### src/rtl/wave_mode_sel_if.sv
// Key/mode bundle between the board keys, wave_mode_sel and the DDS LUT select.
// The selector sits on the slave side; the key source / mode consumer uses master.
interface wave_mode_sel_if #(
  parameter int MODE_W = 3
);
  logic              key_next;
  logic              key_prev;
  logic [MODE_W-1:0] mode;
  logic              mode_chg;
  logic              key_busy;

  modport master (
    output key_next,
    output key_prev,
    input  mode,
    input  mode_chg,
    input  key_busy
  );

  modport slave (
    input  key_next,
    input  key_prev,
    output mode,
    output mode_chg,
    output key_busy
  );
endinterface

### src/rtl/wave_mode_sel.sv
// Two-key (next/prev) debounced waveform mode selector with wrap/saturate at the ends.
// Optional long-press auto-repeat is built only when WAVE_MODE_SEL_REPEAT_EN is defined.
module wave_mode_sel #(
  parameter int N_MODES   = 4,
  parameter int MODE_W    = 3,
  parameter int INIT_MODE = 0,
  parameter int DEB_CYC   = 20000,
  parameter int WRAP      = 1,
  parameter int HOLD_CYC  = 1000000,
  parameter int REP_CYC   = 250000
) (
  input  logic           clk,
  input  logic           rst_n,
  wave_mode_sel_if.slave sel
);

  localparam int                DEB_W     = $clog2(DEB_CYC);
  localparam logic [DEB_W-1:0]  DEB_LAST  = DEB_W'(DEB_CYC - 1);
  localparam logic [MODE_W-1:0] MODE_MAX  = MODE_W'(N_MODES - 1);
  localparam logic [MODE_W-1:0] MODE_INIT = MODE_W'(INIT_MODE);

  if (N_MODES < 2 || N_MODES > (1 << MODE_W)) begin : g_chk_modes
    $error("wave_mode_sel: N_MODES must be in 2..2**MODE_W");
  end
  if (INIT_MODE < 0 || INIT_MODE >= N_MODES) begin : g_chk_init
    $error("wave_mode_sel: INIT_MODE must be below N_MODES");
  end
  if (DEB_CYC < 2) begin : g_chk_deb
    $error("wave_mode_sel: DEB_CYC must be at least 2");
  end
  if (HOLD_CYC < 1 || REP_CYC < 1) begin : g_chk_rpt
    $error("wave_mode_sel: HOLD_CYC and REP_CYC must be positive");
  end

  // Saturating / wrapping step helpers; explicit end compare keeps non-power-of-2 ranges legal.
  function automatic logic [MODE_W-1:0] mode_inc(input logic [MODE_W-1:0] m);
    if (m == MODE_MAX) return (WRAP != 0) ? '0 : m;
    return m + 1'b1;
  endfunction

  function automatic logic [MODE_W-1:0] mode_dec(input logic [MODE_W-1:0] m);
    if (m == '0) return (WRAP != 0) ? MODE_MAX : m;
    return m - 1'b1;
  endfunction

  // Index 0 = next key, index 1 = prev key. Level 1 = released (keys are active-low).
  logic [1:0]       raw;
  logic [1:0]       sync1_q, sync2_q;
  logic [1:0]       acc_q, acc_d;
  logic [DEB_W-1:0] deb_cnt_q [2];
  logic [DEB_W-1:0] deb_cnt_d [2];
  logic [1:0]       pressed;

  assign raw     = {sel.key_prev, sel.key_next};
  assign pressed = ~acc_q;

  // Stage: 2-FF synchroniser and debounce
  always_ff @(posedge clk or negedge rst_n) begin
    if (!rst_n) begin
      sync1_q <= 2'b11;
      sync2_q <= 2'b11;
      acc_q   <= 2'b11;
      for (int k = 0; k < 2; k++) deb_cnt_q[k] <= '0;
    end else begin
      sync1_q <= raw;
      sync2_q <= sync1_q;
      acc_q   <= acc_d;
      for (int k = 0; k < 2; k++) deb_cnt_q[k] <= deb_cnt_d[k];
    end
  end

  always_comb begin
    acc_d = acc_q;
    for (int k = 0; k < 2; k++) begin
      deb_cnt_d[k] = '0;
      if (sync2_q[k] != acc_q[k]) begin
        if (deb_cnt_q[k] == DEB_LAST) acc_d[k] = sync2_q[k];
        else                          deb_cnt_d[k] = deb_cnt_q[k] + 1'b1;
      end
    end
  end

`ifdef WAVE_MODE_SEL_REPEAT_EN
  typedef enum logic [1:0] {S_IDLE, S_HELD, S_REPEAT} key_st_t;

  localparam int               RPT_MAX   = (HOLD_CYC > REP_CYC) ? HOLD_CYC : REP_CYC;
  localparam int               RPT_W     = (RPT_MAX > 2) ? $clog2(RPT_MAX) : 1;
  localparam logic [RPT_W-1:0] HOLD_LAST = RPT_W'(HOLD_CYC - 1);
  localparam logic [RPT_W-1:0] REP_LAST  = RPT_W'(REP_CYC - 1);

  logic [RPT_W-1:0] rpt_cnt_q [2];
  logic [RPT_W-1:0] rpt_cnt_d [2];
`else
  typedef enum logic {S_IDLE, S_HELD} key_st_t;
`endif

  key_st_t    st_q [2];
  key_st_t    st_d [2];
  logic [1:0] step;

  // Stage: per-key press / hold FSM
  always_ff @(posedge clk or negedge rst_n) begin
    if (!rst_n) begin
      for (int k = 0; k < 2; k++) begin
        st_q[k] <= S_IDLE;
`ifdef WAVE_MODE_SEL_REPEAT_EN
        rpt_cnt_q[k] <= '0;
`endif
      end
    end else begin
      for (int k = 0; k < 2; k++) begin
        st_q[k] <= st_d[k];
`ifdef WAVE_MODE_SEL_REPEAT_EN
        rpt_cnt_q[k] <= rpt_cnt_d[k];
`endif
      end
    end
  end

  always_comb begin
    step = 2'b00;
    for (int k = 0; k < 2; k++) begin
      st_d[k] = st_q[k];
`ifdef WAVE_MODE_SEL_REPEAT_EN
      rpt_cnt_d[k] = '0;
`endif
      case (st_q[k])
        S_IDLE: begin
          if (pressed[k]) begin
            st_d[k] = S_HELD;
            step[k] = 1'b1;
          end
        end
        S_HELD: begin
          if (!pressed[k]) begin
            st_d[k] = S_IDLE;
          end
`ifdef WAVE_MODE_SEL_REPEAT_EN
          else if (rpt_cnt_q[k] == HOLD_LAST) begin
            st_d[k] = S_REPEAT;
            step[k] = 1'b1;
          end else begin
            rpt_cnt_d[k] = rpt_cnt_q[k] + 1'b1;
          end
`endif
        end
`ifdef WAVE_MODE_SEL_REPEAT_EN
        S_REPEAT: begin
          if (!pressed[k])                    st_d[k] = S_IDLE;
          else if (rpt_cnt_q[k] == REP_LAST)  step[k] = 1'b1;
          else                                rpt_cnt_d[k] = rpt_cnt_q[k] + 1'b1;
        end
`endif
        default: st_d[k] = S_IDLE;
      endcase
    end
  end

  logic [MODE_W-1:0] mode_q, mode_d;
  logic              chg_q, chg_d;

  // Stage: mode register; opposing steps in the same cycle cancel
  always_comb begin
    mode_d = mode_q;
    case (step)
      2'b01:   mode_d = mode_inc(mode_q);
      2'b10:   mode_d = mode_dec(mode_q);
      default: mode_d = mode_q;
    endcase
    chg_d = (mode_d != mode_q);
  end

  always_ff @(posedge clk or negedge rst_n) begin
    if (!rst_n) begin
      mode_q <= MODE_INIT;
      chg_q  <= 1'b0;
    end else begin
      mode_q <= mode_d;
      chg_q  <= chg_d;
    end
  end

  assign sel.mode     = mode_q;
  assign sel.mode_chg = chg_q;
  assign sel.key_busy = |pressed;

endmodule

### src/flat_wrapper.sv
// flat-port wrapper written by rule: the top's interface ports become plain ports
module wave_mode_sel_flat 
#(
  parameter int N_MODES   = 4,
  parameter int MODE_W    = 3,
  parameter int INIT_MODE = 0,
  parameter int DEB_CYC   = 20000,
  parameter int WRAP      = 1,
  parameter int HOLD_CYC  = 1000000,
  parameter int REP_CYC   = 250000
)
  (clk, rst_n, sel_key_next, sel_key_prev, sel_mode, sel_mode_chg, sel_key_busy);
  wave_mode_sel_if #(.MODE_W(MODE_W)) sel_i ();
  input  logic clk;
  input  logic rst_n;
  input wire logic [$bits(sel_i.key_next)-1:0] sel_key_next;
  input wire logic [$bits(sel_i.key_prev)-1:0] sel_key_prev;
  output wire logic [$bits(sel_i.mode)-1:0] sel_mode;
  output wire logic [$bits(sel_i.mode_chg)-1:0] sel_mode_chg;
  output wire logic [$bits(sel_i.key_busy)-1:0] sel_key_busy;
  assign sel_i.key_next = sel_key_next;
  assign sel_i.key_prev = sel_key_prev;
  assign sel_mode = sel_i.mode;
  assign sel_mode_chg = sel_i.mode_chg;
  assign sel_key_busy = sel_i.key_busy;
  wave_mode_sel #(.N_MODES(N_MODES), .MODE_W(MODE_W), .INIT_MODE(INIT_MODE), .DEB_CYC(DEB_CYC), .WRAP(WRAP), .HOLD_CYC(HOLD_CYC), .REP_CYC(REP_CYC)) u_core (.clk(clk), .rst_n(rst_n), .sel(sel_i));
endmodule
### config.mk
export PLATFORM = ihp-sg13g2
export DESIGN_NAME = wave_mode_sel_flat
export DESIGN_NICKNAME = d
export VERILOG_FILES = /design/src/rtl/wave_mode_sel_if.sv /design/src/rtl/wave_mode_sel.sv /design/src/flat_wrapper.sv
export SDC_FILE = /design/constraint.sdc
export NUM_CORES = 1
export LEC_CHECK = 0
export BUFFER_PORTS_ARGS = -buffer_cell sg13g2_buf_2
export CELL_PAD_IN_SITES_DETAIL_PLACEMENT = 1
export CELL_PAD_IN_SITES_GLOBAL_PLACEMENT = 2
export CORE_MARGIN = 24
export CORE_UTILIZATION = 38
export CTS_CLUSTER_SIZE = 8
export DETAILED_ROUTE_END_ITERATION = 8
export MAX_ROUTING_LAYER = Metal4
export PLACE_DENSITY_LB_ADDON = 0.1
export REMOVE_ABC_BUFFERS = 1
export SKIP_CTS_REPAIR_TIMING = 1
export SLEW_MARGIN = 20
export SYNTH_ARGS = -nofsm -noshare
export SYNTH_HDL_FRONTEND = slang
export SYNTH_SLANG_ARGS = --single-unit
### constraint.sdc
create_clock -name clk -period 0.9 [get_ports clk]
set_input_delay 0.09 -clock clk [delete_from_list [all_inputs] [get_ports clk]]
set_output_delay 0.09 -clock clk [all_outputs]
set_load 0.03 [all_outputs]
==> flow_metrics.py, run 1 <==
metrics = {
    "yosys": {
        "synthMuxAreaShare_pct": 1.04,
        "ys_dominant_reg_cell": "dfrbpq_1",
        "synth_compound_gate_area_share_pct": 1.14,
        "dominant_combinational_cell_family_by_area_after_synthesis": "simple AND/OR/NAND/NOR gates",
        "post_synth_and_or_nand_nor_area_fraction_pct": 22.1,
        "post-synth-top-count-cell": "dfrbpq_1",
        "syn_inst": 179,
        "syn_avg_cell_area_sq_um": 19.5,
        "yosys_warnings": 1,
        "synthXorXnorAreaFrac_pct": 13.3,
        "synth.area.top_cells": "dfrbpq_1 59%, nor2_1 7.1%, xnor2_1 6.7%",
        "yosysUniqueCellTypes": 25,
        "ys_seq_area_share_pct": 59.0,
        "synthDominantAreaCellType": "dfrbpq_1",
        "netlist.area_leader.share_pct": 59.0,
        "syn-cell-area_sq_um": 3490,
        "ys_seq_elements": 42,
        "synth_top_cells_by_count": "42 x dfrbpq_1, 34 x nor2_1, 16 x xnor2_1, 16 x xor2_1",
    },
    "cts": {
        "cts_htree_levels": 3,
        "clock_slew_at_the_register_clock_pins_of_the_worst_setup_and_hold_paths_ps": 50,
        "clock_tree.buffer_depth": 2,
        "tritoncts": "done",
        "cts_made_buffers": 9,
        "clkSinkCount": 42,
        "worstSkewPairLatency_ps": 220,
        "clk_root_buffer_cell": "buf_4",
    },
    "timing": {
        "timing_hold_violations_final": 0,
        "setup-tns-final_ps": -478,
        "count_of_final_max_slew_check_failures": 0,
        "final.hold.worst_slack_ps": 113,
        "tightestPinTransition_ps": 232,
        "clock.fmax_mhz": 1020,
        "setup_viol": 12,
        "drv_fanout": 0,
        "final_period_minus_worst_setup_slack_ps": 980,
        "maxSlewHeadroom_pct": 90.7,
        "finalWorstSetupSlack_ps": -79.8,
        "finalClockSkew_ps": 6.61,
        "rsz0062_at_grt": "true",
        "finalCritPeriodShare_pct": 109,
    },
    "die": {
        "die_area_sq_um": 20700,
        "num_tap_cells": 0,
        "initial_utilization_pct": 40.2,
        "chipHeight_microns": 144,
        "die-width_microns": 144,
        "num_io_pins": 9,
        "placeableCoreArea_sq_um": 8670,
        "floorplan.rows": 24,
    },
    "critical_path": {
        "setup.worst_path.start_class": "register",
        "timing.critical_path.fanout_max": 5,
        "worstPathCellList": "nor3_1 -> nand4_1 -> o21ai_1 -> buf_4 -> nor2_1",
        "cpPeakStageDelay_ps": 200,
        "cp_data_arrival_time_ps": 1090,
        "worstSetupPathType": "reg2reg",
        "timing.critical_path.to_type": "register",
        "slowest_stage": "dfrbpq_1",
        "critPathRequiredTime_ps": 1010,
    },
    "detailed_routing": {
        "drt-wirelength-per-cell_microns": 23.1,
        "route.detailed.vias_per_inst": 5.73,
        "metal4RoutedLength_microns": 102,
        "overall_via_count_from_detail_route": 1428,
        "routed-wl-metal3_microns": 2370,
        "uppermost_layer_routed": "Metal4",
        "drc": 0,
        "routed_antenna_nets": 0,
        "drt_pre_antenna_iters": 4,
        "drtIter0Drc": 52,
        "finalWirelength_microns": 5750,
        "wl_metal2_microns": 3280,
    },
    "placement": {
        "detailed_place_hpwl_microns": 4220,
        "place_congestion": 0.552,
        "numPlacedInstances": 224,
        "port_buffers": 8,
    },
    "global_route": {
        "tot_gr_track_use_pct": 5.68,
        "maximum_number_of_pins_on_one_net_before_global_route_repair": 9,
        "overflow": 0,
        "grt_pass1_wl_microns": 9420,
        "initial_antenna_violation_count": 0,
        "first_global_vias": 1601,
    },
    "power": {
        "design_power_total_mw": 3.48,
        "power.density_cell_area_nw_per_um2": 821,
        "irDropWorstVdd_mv": 7.21,
        "leakagePower_nw": 276,
    },
    "run": {
        "cap_viol_max_count": 0,
    },
    "finish": {
        "antenna_cells_inserted": 0,
        "area_growth_syn_to_layout_pct": 21.4,
        "finalNetCount": 249,
        "layoutNonFillerInstCount": 249,
        "layout-drive-gt1-share_pct": 22.9,
    },
    "run_status": {
        "violations": "setup timing",
        "status": "complete, but fails checks",
    },
    "worst_hold_path": {
        "min_path_type": "in2async",
    },
}
[area by class of cell]
type                    instances  area [sq um]
fillers                       577          4430
flip-flops and latches         42          2070
multi-input cells             124          1400
repair buffers                 61           566
clock buffers                   9           131
inverters                       7          38.1
clock inverters                 6          32.7
[registers in the layout, summed over array words and instances, names as in the netlist]
name / flops
u_core.acc_q: 2
u_core.deb_cnt_q: 30
u_core.sel.mode: 3
u_core.sel.mode_chg: 1
u_core.st_q: 2
u_core.sync1_q: 2
u_core.sync2_q: 2
[layout by cell type, fill, tap and decap left out, types with 2 or more instances in the layout]
master         instances
dfrbpq_2               5
buf_8                  3
dfrbpq_1              37
buf_1                 34
nor4_2                 4
dlygate4sd3_1          2
nor3_1                 2
xnor2_1               16
nor2_1                29
nor2_2                 5
and2_1                 2
nand2_1                8
nand3_1               10
buf_2                 19
and4_2                 3
o21ai_1                2
inv_1                 13
or3_1                  2
nand4_1               10
xor2_1                16
mux2_1                 2
and4_1                 2
buf_4                 12
nor4_1                 2
[power breakdown]
group | switching, mW | internal, mW
logic | 0.0627 | 0.0436
clock network | 0.429 | 0.388
registers | 0.00973 | 2.54
total | 0.502 | 2.98
[critical path, delay by kind of cell (launching register included)]
family	cells	cell delay (ps)
compound gates	1	150
buf+inv	1	150
simple gates	3	370
flops	1	200
[through the flow]
step	cell area, sq um	util (%)	setup slack (ps)
finish	4230	48.9	-79.8
global placement	3830	44.2	-15.0
CTS	3990	46.1	-78.8
floorplan	3410	-	-63.9
global route	4230	48.9	-161
detailed placement	3830	44.2	-66.3
[per-layer routing]
| layer | vias to the layer above | global-route usage, % |
|---|---|---|
| Metal5 | - | - |
| Metal4 | 0 | 0.0685 |
| Metal3 | 10 | 6.12 |
| Metal2 | 649 | 10.7 |
| Metal1 | 769 | - |
[logic make-up (layout without fill, tap and decap cells)]
logic type / Yosys count / count (layout)
AND/OR/NAND/NOR: 86 / 86
flip-flops: 42 / 42
XOR/XNOR: 32 / 32
buffers and inverters: 13 / 83
AO/OA/AOI/OAI: 4 / 4
multiplexers: 2 / 2
[final timing paths]
kind,cells after the start,startpoint,slack (ps),end
hold reg to reg,0,u_core.sync1_q[1],200,u_core.sync2_q[1]
max in group asynchronous,2,rst_n,480,u_core.deb_cnt_q[24]
setup reg to reg,5,u_core.deb_cnt_q[22],-80,u_core.deb_cnt_q[26]
setup / recovery,5,u_core.deb_cnt_q[22],-80,u_core.deb_cnt_q[26]
hold / removal,1,rst_n,110,u_core.deb_cnt_q[5]
min in group clk,0,u_core.sync1_q[1],200,u_core.sync2_q[1]
No activity file was read; power rests on OpenSTA's default activity.
==> run 2: changes to the inputs <==
Settings changed: PLACE_DENSITY_LB_ADDON 0.1 to 0.15, RECOVER_POWER set to 50.
==> run 2 against run 1 <==
The run still ends with setup timing unresolved. Sequential share of layout area down 0.63 points. Clock power up 1%. Cell area up 1.9%. Fmax down 1.8%. Clock skew down 3.1 ps. Critical endpoint is now u_core.deb_cnt_q[23]. Highest routed layer unchanged.
==> flow_metrics.py, run 2 (synthesis gave the netlist of run 1 again) <==
metrics = {
    "global_route": {
        "first_global_vias": 1559,
        "tot_gr_track_use_pct": 5.76,
        "initial_antenna_violation_count": 0,
        "maximum_number_of_pins_on_one_net_before_global_route_repair": 9,
        "grt_pass1_wl_microns": 9310,
        "overflow": 0,
    },
    "die": {
        "num_io_pins": 9,
        "placeableCoreArea_sq_um": 8670,
        "die_area_sq_um": 20700,
        "die-width_microns": 144,
        "floorplan.rows": 24,
        "chipHeight_microns": 144,
        "num_tap_cells": 0,
        "initial_utilization_pct": 40.2,
    },
    "critical_path": {
        "cpPeakStageDelay_ps": 240,
        "worstPathCellList": "and4_2 -> buf_2 -> nand4_1 -> xor2_1 -> nor2_1",
        "slowest_stage": "and4_2",
        "critPathRequiredTime_ps": 1010,
        "timing.critical_path.fanout_max": 5,
        "worstSetupPathType": "reg2reg",
        "setup.worst_path.start_class": "register",
        "timing.critical_path.to_type": "register",
        "cp_data_arrival_time_ps": 1100,
    },
    "finish": {
        "antenna_cells_inserted": 0,
        "max_flop_register": "u_core.deb_cnt_q",
        "area_growth_syn_to_layout_pct": 23.8,
        "layout-drive-gt1-share_pct": 22.9,
        "layout.cells.most_common": "buf_1",
        "finalNetCount": 258,
        "mostFrequentLayoutCells": "46 x buf_1, 31 x nor2_1, 30 x dfrbpq_1",
        "number_of_flip_flops_in_the_largest_register": 30,
        "fillerInstances": 574,
    },
    "cts": {
        "cts_made_buffers": 9,
        "clock_slew_at_the_register_clock_pins_of_the_worst_setup_and_hold_paths_ps": 50,
        "worstSkewPairLatency_ps": 230,
        "tritoncts": "done",
        "clock_tree.buffer_depth": 2,
        "clk_root_buffer_cell": "buf_4",
        "clkSinkCount": 42,
        "cts_htree_levels": 3,
    },
    "timing": {
        "maxSlewHeadroom_pct": 91.1,
        "timing_hold_violations_final": 0,
        "drv_fanout": 0,
        "final_period_minus_worst_setup_slack_ps": 997,
        "finalWorstSetupSlack_ps": -97.5,
        "finalCritPeriodShare_pct": 111,
        "finalClockSkew_ps": 3.47,
        "setup_viol": 15,
        "clock.fmax_mhz": 1000,
        "rsz0062_at_grt": "true",
        "final.hold.worst_slack_ps": 147,
        "setup-tns-final_ps": -517,
        "tightestPinTransition_ps": 224,
        "count_of_final_max_slew_check_failures": 0,
    },
    "detailed_routing": {
        "drt-wirelength-per-cell_microns": 23.1,
        "finalWirelength_microns": 5950,
        "drtIter0Drc": 64,
        "drt_pre_antenna_iters": 4,
        "overall_via_count_from_detail_route": 1438,
        "wl_metal2_microns": 3480,
        "route.detailed.vias_per_inst": 5.57,
        "routed_antenna_nets": 0,
        "routed-wl-metal3_microns": 2410,
        "drc": 0,
        "metal4RoutedLength_microns": 58,
    },
    "power": {
        "power.density_cell_area_nw_per_um2": 808,
        "irDropWorstVdd_mv": 7.52,
        "leakagePower_nw": 270,
        "design_power_total_mw": 3.49,
    },
    "placement": {
        "place_congestion": 0.543,
        "port_buffers": 8,
        "dpl_worst_slack_ps": -63.1,
        "detailed_place_hpwl_microns": 4150,
    },
    "worst_hold_path": {
        "min_path_type": "in2async",
    },
    "run_status": {
        "status": "complete, but fails checks",
        "violations": "setup timing",
    },
    "run": {
        "cap_viol_max_count": 0,
    },
}
[run 2: path summary, 6_finish.rpt]
| kind | to | depth (start not counted) | slack [ps] | startpoint |
|---|---|---|---|---|
| max | u_core.deb_cnt_q[23] | 5 | -100 | u_core.deb_cnt_q[16] |
| min | u_core.deb_cnt_q[0] | 1 | 150 | rst_n |
| max reg2reg | u_core.deb_cnt_q[23] | 5 | -100 | u_core.deb_cnt_q[16] |
| min reg2reg | u_core.sync2_q[0] | 0 | 200 | u_core.sync1_q[0] |
| max in group asynchronous | u_core.sel.mode[1] | 3 | 300 | rst_n |
| min in group clk | u_core.sync2_q[0] | 0 | 200 | u_core.sync1_q[0] |
[run 2: critical path: cells and delay by family, from the launching register on]
family                    cells  cell delay (ps)
xor gates and xnor gates      1              130
and+or+nand+nor               3              430
DFF                           1              190
buffers and inverters         1              120
[run 2: routing by layer]
layer	share of wire (%)	global-route usage, %	vias up
Metal5	0	-	-
Metal4	0.97	0	0
Metal3	41	6.24	14
Metal2	58	10.9	640
Metal1	-	-	784
[run 2: power breakdown]
| group | total [mW] | switching, mW | internal (mW) |
|---|---|---|---|
| Combinational | 0.102 | 0.0616 | 0.0405 |
| Sequential | 2.56 | 0.00999 | 2.55 |
| Clock | 0.826 | 0.438 | 0.387 |
| Total | 3.49 | 0.510 | 2.98 |
[run 2: cell type report]
class                      instances  area (sq um)  share of cell area, %
multi-input combinational        124          1400                   32.5
clock inverter                     6          32.7                  0.757
sequential                        42          2080                   48.2
inverter                           7          38.1                  0.883
clock buffer                       9           131                   3.03
timing repair buffer              70           635                   14.7
[run 2: metrics by stage]
step / instance area (sq um) / std cells / util [%]
floorplan: 3410 / 173 / -
global placement: 3850 / 226 / 44.4
detailed placement: 3850 / 226 / 44.4
CTS: 4010 / 241 / 46.3
global route: 4320 / 258 / 49.8
finish: 4320 / 258 / 49.8
==> run 3: changes to the inputs <==
Settings changed: CORE_MARGIN 24 to 17, SKIP_LAST_GASP set to 1, SLEW_MARGIN 20 to 15.
==> run 3 against run 2 <==
The run still ends with setup timing unresolved. Die area fell by 19%. Cell area shrank 4.2%. Sequential share of layout area increased by 1.9 points. Wire length down 11%. Sequential power about the same. Setup slack improved by 45 ps. First-iteration DRC count down 1.6%. Combinational power is 7% lower. Cell count decreased by 4.3%. Power shrank 1.4%. Largest cell class unchanged. Highest routed layer unchanged.
==> flow_metrics.py, run 3 (synthesis gave the netlist of run 1 again) <==
metrics = {
    "timing": {
        "clock.fmax_mhz": 1050,
        "setup-tns-final_ps": -261,
        "finalWorstSetupSlack_ps": -52.2,
        "drv_fanout": 0,
        "finalClockSkew_ps": 3.45,
        "tightestPinTransition_ps": 238,
        "finalCritPeriodShare_pct": 106,
        "setup_viol": 14,
        "final_period_minus_worst_setup_slack_ps": 952,
        "rsz0062_at_grt": "true",
        "timing_hold_violations_final": 0,
        "count_of_final_max_slew_check_failures": 0,
        "maxSlewHeadroom_pct": 90.5,
    },
    "global_route": {
        "first_global_vias": 1487,
        "tot_gr_track_use_pct": 6.24,
        "initial_antenna_violation_count": 0,
        "grt_pass1_wl_microns": 8560,
        "maximum_number_of_pins_on_one_net_before_global_route_repair": 9,
        "overflow": 0,
    },
    "detailed_routing": {
        "drc": 0,
        "drtIter0Drc": 63,
        "wl_metal2_microns": 2950,
        "metal4RoutedLength_microns": 62,
        "overall_via_count_from_detail_route": 1395,
        "drt-wirelength-per-cell_microns": 21.3,
        "routed-wl-metal3_microns": 2260,
        "route.detailed.vias_per_inst": 5.65,
        "drt_pre_antenna_iters": 4,
        "finalWirelength_microns": 5270,
        "routed_antenna_nets": 0,
    },
    "die": {
        "placeableCoreArea_sq_um": 8620,
        "num_tap_cells": 0,
        "floorplan.rows": 24,
        "die_area_sq_um": 16800,
        "initial_utilization_pct": 40.4,
        "chipHeight_microns": 130,
        "num_io_pins": 9,
        "die-width_microns": 130,
    },
    "finish": {
        "layout-drive-gt1-share_pct": 17.8,
        "seq_area_sq_um": 2070,
        "fillerInstances": 586,
        "antenna_cells_inserted": 0,
        "mostFrequentLayoutCells": "42 x buf_1, 36 x dfrbpq_1, 33 x nor2_1",
        "fin_area_sq_um": 4140,
        "area_growth_syn_to_layout_pct": 18.6,
        "max_flop_register": "u_core.deb_cnt_q",
        "layout.cells.most_common": "buf_1",
        "layoutNonFillerInstCount": 247,
        "number_of_flip_flops_in_the_largest_register": 30,
        "finalNetCount": 247,
        "multi_input_comb_area_sq_um": 1390,
    },
    "critical_path": {
        "cpPeakStageDelay_ps": 220,
        "crit_buf_inv": 2,
        "timing.critical_path.fanout_max": 5,
        "timing.critical_path.to_type": "register",
        "worstSetupPathType": "reg2reg",
        "setup.worst_path.start_class": "register",
        "slowest_stage": "and4_2",
        "critPathRequiredTime_ps": 1000,
        "cp_data_arrival_time_ps": 1050,
        "crit_family": "simple AND/OR/NAND/NOR gates",
        "worstPathCellList": "and4_2 -> buf_2 -> buf_1 -> nand2_1 -> xor2_1 -> nor2_1",
    },
    "cts": {
        "clock_tree.buffer_depth": 2,
        "clock_slew_at_the_register_clock_pins_of_the_worst_setup_and_hold_paths_ps": 40,
        "cts_htree_levels": 3,
        "clk_root_buffer_cell": "buf_4",
        "clkSinkCount": 42,
        "tritoncts": "done",
        "worstSkewPairLatency_ps": 220,
        "cts_made_buffers": 9,
    },
    "power": {
        "design_power_total_mw": 3.44,
        "internal_power_mw": 2.97,
        "p_switching_mw": 0.471,
        "power.share.clock_pct": 23.0,
        "pwr-share-seq_pct": 74.3,
        "power.switching_fraction_pct": 13.7,
        "irDropWorstVdd_mv": 6.07,
        "leakagePower_nw": 274,
        "power.density_cell_area_nw_per_um2": 832,
        "gate_power_share_pct": 2.7,
    },
    "placement": {
        "place_congestion": 0.550,
        "numPlacedInstances": 226,
        "detailed_place_hpwl_microns": 3830,
        "detailed_place.area_sq_um": 3820,
        "port_buffers": 8,
    },
    "run_status": {
        "status": "complete, but fails checks",
        "violations": "setup timing",
    },
    "run": {
        "cap_viol_max_count": 0,
    },
    "worst_hold_path": {
        "min_path_type": "in2async",
    },
}
-- run 3: path summary, 6_finish.rpt --
| check | startpoint | endpoint | slack [ps] | cells after the start |
|---|---|---|---|---|
| setup reg to reg | u_core.deb_cnt_q[17] | u_core.deb_cnt_q[20] | -50 | 6 |
| hold / removal | rst_n | u_core.sync2_q[0] | 170 | 1 |
| max in group asynchronous | rst_n | u_core.deb_cnt_q[28] | 430 | 2 |
| hold reg to reg | u_core.sync1_q[1] | u_core.sync2_q[1] | 200 | 0 |
| setup / recovery | u_core.deb_cnt_q[17] | u_core.deb_cnt_q[20] | -50 | 6 |
| min in group clk | u_core.sync1_q[1] | u_core.sync2_q[1] | 200 | 0 |
-- run 3: area by class of cell --
class	count	share of cell area, %
multi-input cells	124	33.5
flip-flops and latches	42	50.0
clock inverters	6	0.790
clock buffers	9	3.16
inverters	7	0.921
repair buffers	59	11.6
-- run 3: layer usage --
metal / track usage, % / up-vias / part of all wire (%)
Metal1: - / 762 / -
Metal2: 11.6 / 624 / 56
Metal3: 6.86 / 9 / 43
Metal4: 0 / 0 / 1.2
Metal5: - / - / 0
-- run 3: stage by stage --
step                hold slack (ps)  util (%)  worst slack [ps]
finish                          165      48.0             -52.2
global route                    185      48.0              -116
CTS                           -39.0      46.2             -56.9
detailed placement              188      44.3             -30.8
global placement                186      44.3             -1.85
floorplan                       141         -             -63.9
-- run 3: power by group through the flow --
stage / registers (mW) / logic (mW) / clock network [mW]
after detailed placement: 2.59 / 0.0912 / 0
after global routing: 2.55 / 0.107 / 0.894
final: 2.55 / 0.0944 / 0.790
after CTS: 2.55 / 0.0920 / 0.820
after global placement: 2.58 / 0.0869 / 0
after floorplan: 2.59 / 0.0272 / 0
